===== src/rtl/uart_fmt_pkg.sv =====
// Shared types and constants for the ADC sample to ASCII record formatter.
package uart_fmt_pkg;

    typedef enum logic [1:0] {
        StIdle,
        StConvert,
        StSend
    } fmt_state_e;

    localparam int unsigned FRAME_LEN = 8;
    localparam int unsigned BCD_STEPS = 12;

    localparam logic [7:0] ASCII_ZERO = 8'h30;
    localparam logic [7:0] ASCII_CR   = 8'h0D;
    localparam logic [7:0] ASCII_LF   = 8'h0A;

    function automatic logic [7:0] digit_to_ascii(input logic [3:0] digit);
        return ASCII_ZERO + {4'h0, digit};
    endfunction

endpackage


===== src/rtl/uart_sample_formatter_if.sv =====
// Sample strobe and UART byte handshake between sampler, formatter and transmitter.
interface uart_sample_formatter_if;

    logic [11:0] sample_data;
    logic [1:0]  sample_channel;
    logic        sample_valid;
    logic        sample_ready;
    logic [7:0]  tx_data;
    logic        tx_valid;
    logic        tx_ready;

    // Environment side: sampler plus UART transmitter.
    modport master (
        output sample_data,
        output sample_channel,
        output sample_valid,
        input  sample_ready,
        input  tx_data,
        input  tx_valid,
        output tx_ready
    );

    // Formatter side.
    modport slave (
        input  sample_data,
        input  sample_channel,
        input  sample_valid,
        output sample_ready,
        output tx_data,
        output tx_valid,
        input  tx_ready
    );

endinterface


===== src/rtl/bin2bcd_12.sv =====
// Iterative double-dabble converter: 12-bit binary to four BCD digits in 12 cycles.
module bin2bcd_12
    import uart_fmt_pkg::*;
(
    input  logic        clk,
    input  logic        reset,
    input  logic [11:0] bin,
    input  logic        start,
    output logic [3:0]  thousands,
    output logic [3:0]  hundreds,
    output logic [3:0]  tens,
    output logic [3:0]  ones,
    output logic        done
);

    logic [11:0] bin_q;
    logic [15:0] bcd_q;
    logic [3:0]  step_q;
    logic        busy_q;
    logic        done_q;

    function automatic logic [15:0] add3(input logic [15:0] bcd);
        logic [15:0] res;
        res = bcd;
        for (int i = 0; i < 4; i++) begin
            if (res[i*4 +: 4] >= 4'd5) begin
                res[i*4 +: 4] = res[i*4 +: 4] + 4'd3;
            end
        end
        return res;
    endfunction

    always_ff @(posedge clk) begin
        if (reset) begin
            bin_q  <= '0;
            bcd_q  <= '0;
            step_q <= '0;
            busy_q <= 1'b0;
            done_q <= 1'b0;
        end else begin
            done_q <= 1'b0;
            if (start) begin
                bin_q  <= bin;
                bcd_q  <= '0;
                step_q <= '0;
                busy_q <= 1'b1;
            end else if (busy_q) begin
                // Correct every digit that would overflow, then shift one binary bit in.
                {bcd_q, bin_q} <= {add3(bcd_q), bin_q} << 1;
                step_q         <= step_q + 4'd1;
                if (step_q == 4'(BCD_STEPS - 1)) begin
                    busy_q <= 1'b0;
                    done_q <= 1'b1;
                end
            end
        end
    end

    assign thousands = bcd_q[15:12];
    assign hundreds  = bcd_q[11:8];
    assign tens      = bcd_q[7:4];
    assign ones      = bcd_q[3:0];
    assign done      = done_q;

endmodule


===== src/rtl/uart_sample_formatter.sv =====
// Formats one ADC sample into an 8-byte ASCII record and feeds it to the UART transmitter.
module uart_sample_formatter
    import uart_fmt_pkg::*;
#(
    parameter int unsigned DROP_CNT_WIDTH = 16,
    parameter logic [7:0]  SEPARATOR      = 8'h2C
) (
    input  logic                      clk,
    input  logic                      reset,
    uart_sample_formatter_if.slave    bus,
    output logic [DROP_CNT_WIDTH-1:0] drop_count
);

    localparam int unsigned IdxWidth = $clog2(FRAME_LEN);

    fmt_state_e                state_q;
    logic [IdxWidth-1:0]       idx_q;
    logic [1:0]                channel_q;
    logic [15:0]               digits_q;
    logic [7:0]                tx_data_q;
    logic                      tx_valid_q;
    logic [DROP_CNT_WIDTH-1:0] drop_q;

    logic        conv_start;
    logic        conv_done;
    logic [3:0]  conv_thousands;
    logic [3:0]  conv_hundreds;
    logic [3:0]  conv_tens;
    logic [3:0]  conv_ones;
    logic [15:0] conv_digits;

    function automatic logic [7:0] record_byte(input logic [IdxWidth-1:0] idx,
                                               input logic [1:0] channel,
                                               input logic [15:0] digits);
        logic [7:0] b;
        case (idx)
            3'd0:    b = ASCII_ZERO + {6'h00, channel};
            3'd1:    b = SEPARATOR;
            3'd2:    b = digit_to_ascii(digits[15:12]);
            3'd3:    b = digit_to_ascii(digits[11:8]);
            3'd4:    b = digit_to_ascii(digits[7:4]);
            3'd5:    b = digit_to_ascii(digits[3:0]);
            3'd6:    b = ASCII_CR;
            default: b = ASCII_LF;
        endcase
        return b;
    endfunction

    // Starting straight from the strobe lets the converter run during the first CONVERT cycle.
    assign conv_start  = bus.sample_valid && (state_q == StIdle);
    assign conv_digits = {conv_thousands, conv_hundreds, conv_tens, conv_ones};

    bin2bcd_12 u_bin2bcd (
        .clk       (clk),
        .reset     (reset),
        .bin       (bus.sample_data),
        .start     (conv_start),
        .thousands (conv_thousands),
        .hundreds  (conv_hundreds),
        .tens      (conv_tens),
        .ones      (conv_ones),
        .done      (conv_done)
    );

    always_ff @(posedge clk) begin
        if (reset) begin
            state_q    <= StIdle;
            idx_q      <= '0;
            channel_q  <= '0;
            digits_q   <= '0;
            tx_data_q  <= '0;
            tx_valid_q <= 1'b0;
            drop_q     <= '0;
        end else begin
            if (bus.sample_valid && (state_q != StIdle) && (drop_q != '1)) begin
                drop_q <= drop_q + 1'b1;
            end

            unique case (state_q)
                StIdle: begin
                    if (bus.sample_valid) begin
                        channel_q <= bus.sample_channel;
                        state_q   <= StConvert;
                    end
                end
                StConvert: begin
                    if (conv_done) begin
                        digits_q   <= conv_digits;
                        idx_q      <= '0;
                        tx_data_q  <= record_byte('0, channel_q, conv_digits);
                        tx_valid_q <= 1'b1;
                        state_q    <= StSend;
                    end
                end
                StSend: begin
                    // tx_valid is always high here, so tx_ready alone marks a transfer.
                    if (bus.tx_ready) begin
                        if (idx_q == IdxWidth'(FRAME_LEN - 1)) begin
                            idx_q      <= '0;
                            tx_valid_q <= 1'b0;
                            state_q    <= StIdle;
                        end else begin
                            idx_q     <= idx_q + 1'b1;
                            tx_data_q <= record_byte(idx_q + 1'b1, channel_q, digits_q);
                        end
                    end
                end
                default: state_q <= StIdle;
            endcase
        end
    end

    assign bus.sample_ready = (state_q == StIdle);
    assign bus.tx_data      = tx_data_q;
    assign bus.tx_valid     = tx_valid_q;
    assign drop_count       = drop_q;

endmodule

===== src/flat_wrapper.sv =====
// flat-port wrapper written by rule: the top's interface ports become plain ports
module uart_sample_formatter_flat import uart_fmt_pkg::*;
#(
    parameter int unsigned DROP_CNT_WIDTH = 16,
    parameter logic [7:0]  SEPARATOR      = 8'h2C
)
  (clk, reset, drop_count, bus_sample_data, bus_sample_channel, bus_sample_valid, bus_sample_ready, bus_tx_data, bus_tx_valid, bus_tx_ready);
  uart_sample_formatter_if bus_i ();
  input  logic clk;
  input  logic reset;
  output logic [DROP_CNT_WIDTH-1:0] drop_count;
  input wire logic [$bits(bus_i.sample_data)-1:0] bus_sample_data;
  input wire logic [$bits(bus_i.sample_channel)-1:0] bus_sample_channel;
  input wire logic [$bits(bus_i.sample_valid)-1:0] bus_sample_valid;
  output wire logic [$bits(bus_i.sample_ready)-1:0] bus_sample_ready;
  output wire logic [$bits(bus_i.tx_data)-1:0] bus_tx_data;
  output wire logic [$bits(bus_i.tx_valid)-1:0] bus_tx_valid;
  input wire logic [$bits(bus_i.tx_ready)-1:0] bus_tx_ready;
  assign bus_i.sample_data = bus_sample_data;
  assign bus_i.sample_channel = bus_sample_channel;
  assign bus_i.sample_valid = bus_sample_valid;
  assign bus_sample_ready = bus_i.sample_ready;
  assign bus_tx_data = bus_i.tx_data;
  assign bus_tx_valid = bus_i.tx_valid;
  assign bus_i.tx_ready = bus_tx_ready;
  uart_sample_formatter #(.DROP_CNT_WIDTH(DROP_CNT_WIDTH), .SEPARATOR(SEPARATOR)) u_core (.clk(clk), .reset(reset), .bus(bus_i), .drop_count(drop_count));
endmodule

===== config.mk =====
export PLATFORM = ihp-sg13g2
export DESIGN_NAME = uart_sample_formatter_flat
export DESIGN_NICKNAME = d
export VERILOG_FILES = /design/src/rtl/uart_fmt_pkg.sv /design/src/rtl/uart_sample_formatter_if.sv /design/src/rtl/bin2bcd_12.sv /design/src/rtl/uart_sample_formatter.sv /design/src/flat_wrapper.sv
export SDC_FILE = /design/constraint.sdc
export NUM_CORES = 1
export LEC_CHECK = 0
export BUFFER_PORTS_ARGS = -buffer_cell sg13g2_buf_4
export CAP_MARGIN = 10
export CORE_MARGIN = 24
export CORE_UTILIZATION = 53
export DETAILED_ROUTE_END_ITERATION = 6
export HOLD_SLACK_MARGIN = 0.1
export PLACE_DENSITY_LB_ADDON = 0.25
export SETUP_SLACK_MARGIN = 0.5
export SLEW_MARGIN = 20
export SYNTH_ARGS = -nofsm -noshare
export SYNTH_HDL_FRONTEND = slang
export SYNTH_SLANG_ARGS = --single-unit
export TNS_END_PERCENT = 1

===== constraint.sdc =====
create_clock -name clk -period 1.3 [get_ports clk]
set_input_delay 0.26 -clock clk [delete_from_list [all_inputs] [get_ports clk]]
set_output_delay 0.26 -clock clk [all_outputs]
set_load 0.01 [all_outputs]

==> flow_summary.ini, run 1 <==
[run_status]
status = complete, but fails checks
violations = max-fanout violations

[clock_network]
cts_tree = done
cts_buffer_depth = 2
clk_pin_slew_ns = 0.03
cts-root-buf = buf_4
cts_buffers = 17
insertion_delay_ns = 0.34
htree_levels = 4
cts_num_sinks = 80

[timing]
whs_ns = 0.122
rsz0062_at_grt = yes
worst_clock_skew_ns = 0.00355
tns_ns = 0
final-hold-violation-count = 0
slew_headroom = 0.908
finalSetupViolations = 0
period_needed_ns = 1.16
tightest_slew_ns = 0.231
drv_fanout = 1
timing.fmax_ghz = 0.865
slew_violations = 0
final.period_utilization = 0.890

[layout]
fin_cells = 695
final_cell_area_sq_um = 9930
final_util = 0.704
seq_area_sq_um = 3930
syn_to_final_growth_pct = 28.3
nFillCells = 664
nNetsFinal = 700
multi_input_area_sq_um = 3380
layout-drive-gt1-share = 0.131
antenna_cells = 0

[floorplanning]
rows = 31
fp.dieH_microns = 169
start_util = 0.548
die-area_sq_um = 28500
coreArea_sq_um = 14100
die_w_microns = 169
tap_cells = 0
io_pins = 44

[global_routing]
first_global_vias = 3833
grt_pass1_wl_microns = 23900
grt_max_degree = 17
antenna_found_initial = 0
gr-total-overflow = 0
grt_util_all_layers = 0.0718

[worst_setup_path]
endpoint_kind = register
crit_type = register to register
r2r_slack_ns = 0.14
worstPathRequired_ns = 1.51
critPathArrivalTime_ns = 1.37
start_kind = register
critPathMaxFanout = 8

[logic_synthesis]
synth-simple-area-share = 0.238
avgSynthCellArea_sq_um = 15.7
synth_comb_area_leader = simple AND/OR/NAND/NOR gates
ys_seq_elements = 80
synth-xor-area-share = 0.0150
synth-compound-area-share = 0.153
synth_warnings = 1
synthMuxAreaShare = 0.0258
yosysUniqueCellTypes = 30
syn_area_sq_um = 7740
seq_area_frac_synth = 0.506
synth_flop_cell = dfrbpq_1
synth_cells = 494

[detailed_routing]
drc = 0
drt_iter0_drc = 273
vias_per_cell = 5.76
first_pass_iters = 4
wl_per_cell_microns = 21.5
drt-total-wl_microns = 14900
drt.antenna.violating_nets = 0
num_vias = 4000

[pwr]
ir_drop_mv = 7.88
power_density_nw_per_um2 = 554
leakage_uw = 0.318

[place]
place.gp.congestion = 0.501
dp_hpwl_microns = 10800
dp.cells = 622
placed_cell_area_sq_um = 8960
port_buffers = 41

[job]
cap_violations = 0

[worst_hold_path]
hold_class = input pin to register
==> synthesized netlist by cell type (3+ instances only) <==
library cell / n / share of area
a22oi_1: 11 / 0.015
nand3b_1: 6 / 0.0098
a21oi_1: 48 / 0.056
xor2_1: 3 / 0.0056
dfrbpq_1: 80 / 0.51
buf_2: 3 / 0.0035
nor3_1: 27 / 0.032
inv_1: 16 / 0.011
nand2_1: 52 / 0.049
a221oi_1: 18 / 0.034
or2_1: 3 / 0.0035
and4_1: 5 / 0.0094
o21ai_1: 39 / 0.046
nor2b_1: 20 / 0.023
nand3_1: 11 / 0.013
nand4_1: 5 / 0.0070
and2_1: 9 / 0.011
and3_1: 7 / 0.011
mux2_1: 11 / 0.026
nor2_1: 55 / 0.052
buf_1: 45 / 0.042
xnor2_1: 5 / 0.0094
nand2b_1: 5 / 0.0059
==> repair_timing <==
action | 4_1_cts | 5_1_grt
pin swaps | 7 | 6
endpoints found under the hold margin | 6 | 3
gates resized for setup | 17 | 5
cloned | 0 | 0
hold buffers | 6 | 3
setup buffers | 19 | 13
setup endpoints to repair | 103 | 103
==> worst max-delay path: stages, from the launching register on <==
cell	delay, ns
dfrbpq_2	0.20
nand4_1	0.16
buf_4	0.13
nor4_2	0.12
buf_2	0.15
buf_1	0.08
buf_1	0.06
nand2b_1	0.05
a21oi_1	0.07
==> final timing paths <==
check / cells past startpoint / to / from
max: 8 / u_core.drop_count[9]$_SDFFE_PP0P_ / u_core.drop_count[5]$_SDFFE_PP0P_
min: 3 / u_core.u_bin2bcd.bin_q[3]$_SDFFE_PP0P_ / bus_sample_data[3]
max reg2reg: 8 / u_core.drop_count[9]$_SDFFE_PP0P_ / u_core.drop_count[5]$_SDFFE_PP0P_
min reg2reg: 2 / u_core.digits_q[5]$_SDFFE_PP0P_ / u_core.digits_q[5]$_SDFFE_PP0P_
==> registers in the layout (all words and copies together), names as in the netlist, 2 cells and up <==
name and count:
u_core.channel_q 2, u_core.drop_count 16, u_core.idx_q 3, u_core.u_bin2bcd.bin_q 12, u_core.bus.tx_data 6, u_core.u_bin2bcd.bcd_q 16
u_core.digits_q 16, u_core.u_bin2bcd.step_q 4, u_core.state_q 2
==> per-layer routing <==
layer   GRT usage  wire length, microns  share of wire
Metal2      0.191                  8230           0.55
Metal3      0.105                  6090           0.41
Metal4   0.000315                   598          0.040
Metal5          0                    28         0.0019
==> per-stage QoR <==
step | power (uW) | setup slack, ns
2_1_floorplan | 3670 | 0.111
6_report | 5510 | 0.144
3_5_place_dp | 3780 | 0.0122
5_1_grt | 5700 | 0.0946
4_1_cts | 5530 | 0.210
3_3_place_gp | 3760 | 0.0807
==> cell usage in the layout, fill, tap and decap left out, drive strengths merged <==
cell type | Yosys | final
nand4 | 5 | 5
and3 | 7 | 7
a21o | 1 | 1
nand2b | 5 | 5
a22oi | 11 | 11
or2 | 3 | 3
nor2 | 55 | 55
mux2 | 11 | 11
nand3b | 6 | 6
nand2 | 52 | 52
or4 | 2 | 2
xnor2 | 5 | 5
nand3 | 11 | 11
nor4 | 4 | 4
xor2 | 3 | 3
tiehi | 1 | 80
dlygate4sd3 | 0 | 9
and4 | 5 | 5
tielo | 1 | 2
a221oi | 18 | 18
nor3 | 27 | 27
buf | 49 | 161
inv | 16 | 16
and2 | 9 | 9
a21oi | 48 | 48
dfrbpq | 80 | 80
o21ai | 39 | 39
nor2b | 20 | 20
==> logic make-up after synthesis <==
kind of cell / count (synthesis)
AO/OA/AOI/OAI: 117
XOR/XNOR: 8
buffers and inverters: 65
flip-flops: 80
multiplexers: 11
other: 2
AND/OR/NAND/NOR: 211
==> final cells by class <==
cell class	count	area share
flip-flops and latches	80	0.396
repair buffers	138	0.145
multi-input cells	347	0.340
tie cells	82	0.0599
clock buffers	32	0.0504
inverters	16	0.00877
==> report_power, final <==
group          internal [uW]  switching [uW]
registers               3410            36.2
clock network           1060             668
logic                    146             189
No activity file was read; power rests on OpenSTA's default activity.
==> run 2, diff against run 1 <==
--- a/config.mk
+++ b/config.mk
@@ -5,6 +5,7 @@
 export SDC_FILE = /design/constraint.sdc
 export NUM_CORES = 1
 export LEC_CHECK = 0
+export ABC_AREA = 1
 export BUFFER_PORTS_ARGS = -buffer_cell sg13g2_buf_4
 export CAP_MARGIN = 10
 export CORE_MARGIN = 24
==> flow_summary.ini, run 2 <==
[run_status]
status = complete, but fails checks
violations = max-fanout violations, negative setup slack

[logic_synthesis]
avgSynthCellArea_sq_um = 15.7
synth_warnings = 1
yosys.area.top_type = dfrbpq_1
seq_area_frac_synth = 0.522
syn_area_sq_um = 7520
synth_common_cells = dfrbpq_1 (80), a21oi_1 (63), inv_1 (53)
synth_cells = 480
synth_most_common_cell = dfrbpq_1
yosysUniqueCellTypes = 28
netlist_top_cells_area = dfrbpq_1 (52%), a21oi_1 (7.6%), o21ai_1 (6.0%), nand2_1 (4.2%), nor2_1 (4.1%)
synth_flop_cell = dfrbpq_1
ys_seq_elements = 80
yosysTopAreaCellShare = 0.522

[pwr]
power_density_nw_per_um2 = 545
share_seq_of_total_power = 0.642
total_power_uw = 5410
p_clk_frac = 0.285
p_int_uw = 4530
power.switching_uw = 882
leakage_uw = 0.302
ir_drop_mv = 4.88
comb_power_share = 0.073
switching_share = 0.163

[place]
pre_cts_slack_ns = -0.187
place.gp.congestion = 0.513
port_buffers = 41
dp_hpwl_microns = 10800

[global_routing]
grt_max_degree = 17
busiest_layer = Metal2
use_metal3 = 0.103
antenna_found_initial = 0
gr-usage-metal4 = 0.00207
use_metal2 = 0.192
grt_pass1_wl_microns = 23300
gr-total-overflow = 0
grt_util_all_layers = 0.0717
first_global_vias = 3703

[floorplanning]
tap_cells = 0
die_w_microns = 167
rows = 30
die-area_sq_um = 27900
coreArea_sq_um = 13500
start_util = 0.557
io_pins = 44
fp.dieH_microns = 167

[timing]
final-hold-violation-count = 0
timing.fmax_ghz = 0.654
slew_headroom = 0.906
drv_fanout = 1
worst_clock_skew_ns = 0.00763
rsz0062_at_grt = yes
whs_ns = 0.137
finalSetupViolations = 16
worst_slack_ns = -0.230
final.period_utilization = 1.18
slew_violations = 0
tightest_slew_ns = 0.235
period_needed_ns = 1.53

[worst_setup_path]
worstPathRequired_ns = 1.52
critPathArrivalTime_ns = 1.75
endpoint_kind = register
crit_type = register to register
critPathMaxFanout = 5
start_kind = register

[clock_network]
insertion_delay_ns = 0.33
clk_pin_slew_ns = 0.03
cts_buffer_depth = 2
cts_buffers = 17
cts-root-buf = buf_4
cts_tree = done
cts_num_sinks = 80
htree_levels = 4

[detailed_routing]
vias_per_cell = 5.71
drt.antenna.violating_nets = 0
drc = 0
drt_iter0_drc = 305
first_pass_iters = 4
wl_per_cell_microns = 22.2
num_vias = 3730
drt-total-wl_microns = 14500

[layout]
layout-drive-gt1-share = 0.282
final_util = 0.736
layout_common_cells = tiehi (80), dfrbpq_1 (55), a21oi_1 (51)
nNetsFinal = 673
final_common_cell = tiehi
antenna_cells = 0
syn_to_final_growth_pct = 32.2

[job]
cap_violations = 0

[worst_hold_path]
hold_class = input pin to register
## run 2: kinds of logic (layout without fill, tap and decap cells)
| group | Yosys count | count (layout) | share of synthesized area |
|---|---|---|---|
| AOI/OAI and AO/OA | 137 | 137 | 0.180 |
| xor gates and xnor gates | 14 | 14 | 0.0270 |
| buffers and inverters | 82 | 175 | 0.0756 |
| DFF | 80 | 80 | 0.522 |
| other | 2 | 82 | 0.00193 |
| and+or+nand+nor | 165 | 165 | 0.194 |
## run 2: routing by layer
metal / vias to the layer above / wire length, microns
Metal3: 135 / 5810
Metal1: 1952 / -
Metal5: - / 16
Metal2: 1641 / 8100
Metal4: 2 / 574
## run 2: power by group through the flow
| stage | logic (uW) | clock network, uW | registers, uW |
|---|---|---|---|
| finish | 395 | 1540 | 3480 |
| global route | 439 | 1680 | 3480 |
| CTS | 381 | 1580 | 3470 |
| detailed placement | 353 | 0 | 3500 |
| global placement | 341 | 0 | 3500 |
| floorplan | 218 | 0 | 3500 |
## run 2: path summary, 6_finish.rpt
kind	from	endpoint	slack [ns]	cells past startpoint
min reg2reg	u_core.digits_q[5]$_SDFFE_PP0P_	u_core.digits_q[5]$_SDFFE_PP0P_	0.29	2
min	bus_sample_channel[0]	u_core.channel_q[0]$_SDFFE_PP0P_	0.14	3
max	u_core.drop_count[2]$_SDFFE_PP0P_	u_core.drop_count[6]$_SDFFE_PP0P_	-0.23	13
max reg2reg	u_core.drop_count[2]$_SDFFE_PP0P_	u_core.drop_count[6]$_SDFFE_PP0P_	-0.23	13
## run 2: worst max-delay path, stage by stage, from the launching register on
cell and delay (ns):
dfrbpq_1 0.20, inv_4 0.03, nor3_2 0.12, nand4_1 0.16, nor3_2 0.11, nand3_1 0.12
nor3_2 0.11, nand3_1 0.13, buf_1 0.11, nand2_2 0.08, inv_8 0.05, buf_16 0.08
nor2_2 0.07, nor2_2 0.05
## run 2: through the flow
| stage | TNS (ns) | cells | area, sq um |
|---|---|---|---|
| floorplan | -3.91 | 560 | 8100 |
| global placement | -0.980 | 634 | 8930 |
| detailed placement | -2.26 | 634 | 8930 |
| CTS | -2.35 | 651 | 9610 |
| global route | -4.76 | 653 | 9930 |
| finish | -2.78 | 653 | 9930 |
## run 2: layout make-up
class	count	area [sq um]
fill	582	3570
inverter	55	357
timing repair buffer	103	1460
sequential	80	3960
clock buffer	17	392
tie	82	595
multi-input combinational	316	3170
## run 2: repair_timing
action | 4_1_cts | 5_1_grt
endpoints found under the setup margin | 104 | 104
endpoints found under the hold margin | 0 | 1
resized for setup | 65 | 59
setup buffers | 0 | 1
hold buffers | 0 | 1
pin swaps | 8 | 31
gates cloned | 0 | 0
==> run 3, diff against run 2 <==
--- a/config.mk
+++ b/config.mk
@@ -9,7 +9,7 @@
 export BUFFER_PORTS_ARGS = -buffer_cell sg13g2_buf_4
 export CAP_MARGIN = 10
 export CORE_MARGIN = 24
-export CORE_UTILIZATION = 53
+export CORE_UTILIZATION = 57
 export DETAILED_ROUTE_END_ITERATION = 6
 export HOLD_SLACK_MARGIN = 0.1
 export PLACE_DENSITY_LB_ADDON = 0.25
==> constraint.sdc (replaced) <==
create_clock -name clk -period 1.7 [get_ports clk]
set_input_delay 0.34 -clock clk [delete_from_list [all_inputs] [get_ports clk]]
set_output_delay 0.34 -clock clk [all_outputs]
set_load 0.01 [all_outputs]
==> flow_summary.ini, run 3 (synthesized netlist as in run 2, its figures left out) <==
[run_status]
status = complete, but fails checks
violations = max-fanout violations

[worst_hold_path]
hold_class = input pin to register

[floorplanning]
fp.dieH_microns = 163
coreArea_sq_um = 12600
tap_cells = 0
io_pins = 44
start_util = 0.598
die-area_sq_um = 26500
rows = 29
die_w_microns = 163

[layout]
layout-drive-gt1-share = 0.182
final_common_cell = tiehi
antenna_cells = 0
syn_to_final_growth_pct = 24.1
fin_cells = 643
layout_common_cells = tiehi (80), dfrbpq_1 (76), a21oi_1 (62)
nNetsFinal = 663
nFillCells = 542

[place]
dp.cells = 611
port_buffers = 41
dp_hpwl_microns = 10400
place.gp.congestion = 0.502

[global_routing]
first_global_vias = 3603
grt_pass1_wl_microns = 21800
grt_util_all_layers = 0.0709
antenna_found_initial = 0
grt_max_degree = 17
gr-total-overflow = 0

[worst_setup_path]
crit_type = register to register
crit_chain = inv_4 > nor3_2 > nand4_1 > nor3_2 > nand3_1 > nor3_2 > buf_2 > buf_2 > buf_2 > buf_2 > buf_2 > buf_2 > nand3_1 > a21oi_1
crit_top_cell = buf_2
critPathArrivalTime_ns = 1.83
critPathMaxFanout = 3
worstPathRequired_ns = 1.91
start_kind = register
cp_top_family = simple AND/OR/NAND/NOR gates
critPathSlowestCell = dfrbpq_2
cpPeakStageDelay_ns = 0.21
worst-path-buf-inv = 7
endpoint_kind = register

[timing]
period_needed_ns = 1.62
finalSetupViolations = 0
worst_clock_skew_ns = 0.00489
whs_ns = 0.212
slew_violations = 0
tightest_slew_ns = 0.329
slew_headroom = 0.869
final-hold-violation-count = 0
timing.fmax_ghz = 0.617
rsz0062_at_grt = yes
final.period_utilization = 0.953
drv_fanout = 1

[job]
cap_violations = 0

[clock_network]
clk_pin_slew_ns = 0.03
insertion_delay_ns = 0.33
cts_tree = done
cts_num_sinks = 80
cts-root-buf = buf_4
hold_buffers = 0
cts_buffer_depth = 2
cts_buffers = 17
htree_levels = 4

[detailed_routing]
wl_per_cell_microns = 21.1
drt-total-wl_microns = 13600
drt_iter0_drc = 307
num_vias = 3617
vias_per_cell = 5.63
drc = 0
drt.antenna.violating_nets = 0
first_pass_iters = 5

[pwr]
ir_drop_mv = 8.96
power_density_nw_per_um2 = 438
leakage_uw = 0.263
-- run 3: where the power goes --
part           switching (uW)  internal (uW)
Clock                     461            708
Combinational             160            104
Sequential               33.1           2620
-- run 3: repair_timing --
action                     CTS  global route
resized for setup           10            23
setup endpoints to repair   48            60
pin swaps                    5            19
setup buffers               11             4
-- run 3: layout make-up --
cell class / count / area [sq um] / area share
sequential: 80 / 3930 / 0.421
multi-input combinational: 316 / 3050 / 0.327
tie: 82 / 595 / 0.0638
timing repair buffer: 93 / 1050 / 0.112
clock buffer: 17 / 392 / 0.0420
inverter: 55 / 323 / 0.0346
-- run 3: stage by stage --
step | setup slack [ns] | TNS (ns) | total power [uW] | area [sq um] | utilization
after floorplan | 0.136 | 0 | 2840 | 8100 | -
after global placement | 0.102 | 0 | 2920 | 8710 | 0.693
after detailed placement | -0.0490 | -0.178 | 2930 | 8710 | 0.693
after CTS | 0.0985 | 0 | 4100 | 9200 | 0.732
after global routing | -0.0357 | -0.0425 | 4220 | 9330 | 0.742
final | 0.0798 | 0 | 4090 | 9330 | 0.742
-- run 3: worst register-to-register path, delay by kind of cell (launching register included) --
kind                   cells  stage delay [ns]
and+or+nand+nor            6             0.73
DFF                        1             0.21
buffers and inverters      7             0.49
AOI/OAI and AO/OA          1             0.08
-- run 3: final timing paths --
kind                                     start                                     end  slack, ns  cells past startpoint
min                         bus_sample_data[0]  u_core.u_bin2bcd.bin_q[0]$_SDFFE_PP0P_       0.21                      3
max reg2reg  u_core.drop_count[2]$_SDFFE_PP0P_      u_core.drop_count[13]$_SDFFE_PP0P_       0.08                     14
min reg2reg   u_core.digits_q[13]$_SDFFE_PP0P_        u_core.digits_q[13]$_SDFFE_PP0P_       0.29                      2
max          u_core.drop_count[2]$_SDFFE_PP0P_      u_core.drop_count[13]$_SDFFE_PP0P_       0.08                     14
-- run 3: per-layer routing --
layer | GRT usage | vias to the layer above | wire [microns]
Metal2 | 0.188 | 1583 | 7430
Metal5 | 0 | - | 5
Metal4 | 0 | 2 | 526
Metal3 | 0.105 | 109 | 5600
Metal1 | - | 1923 | -
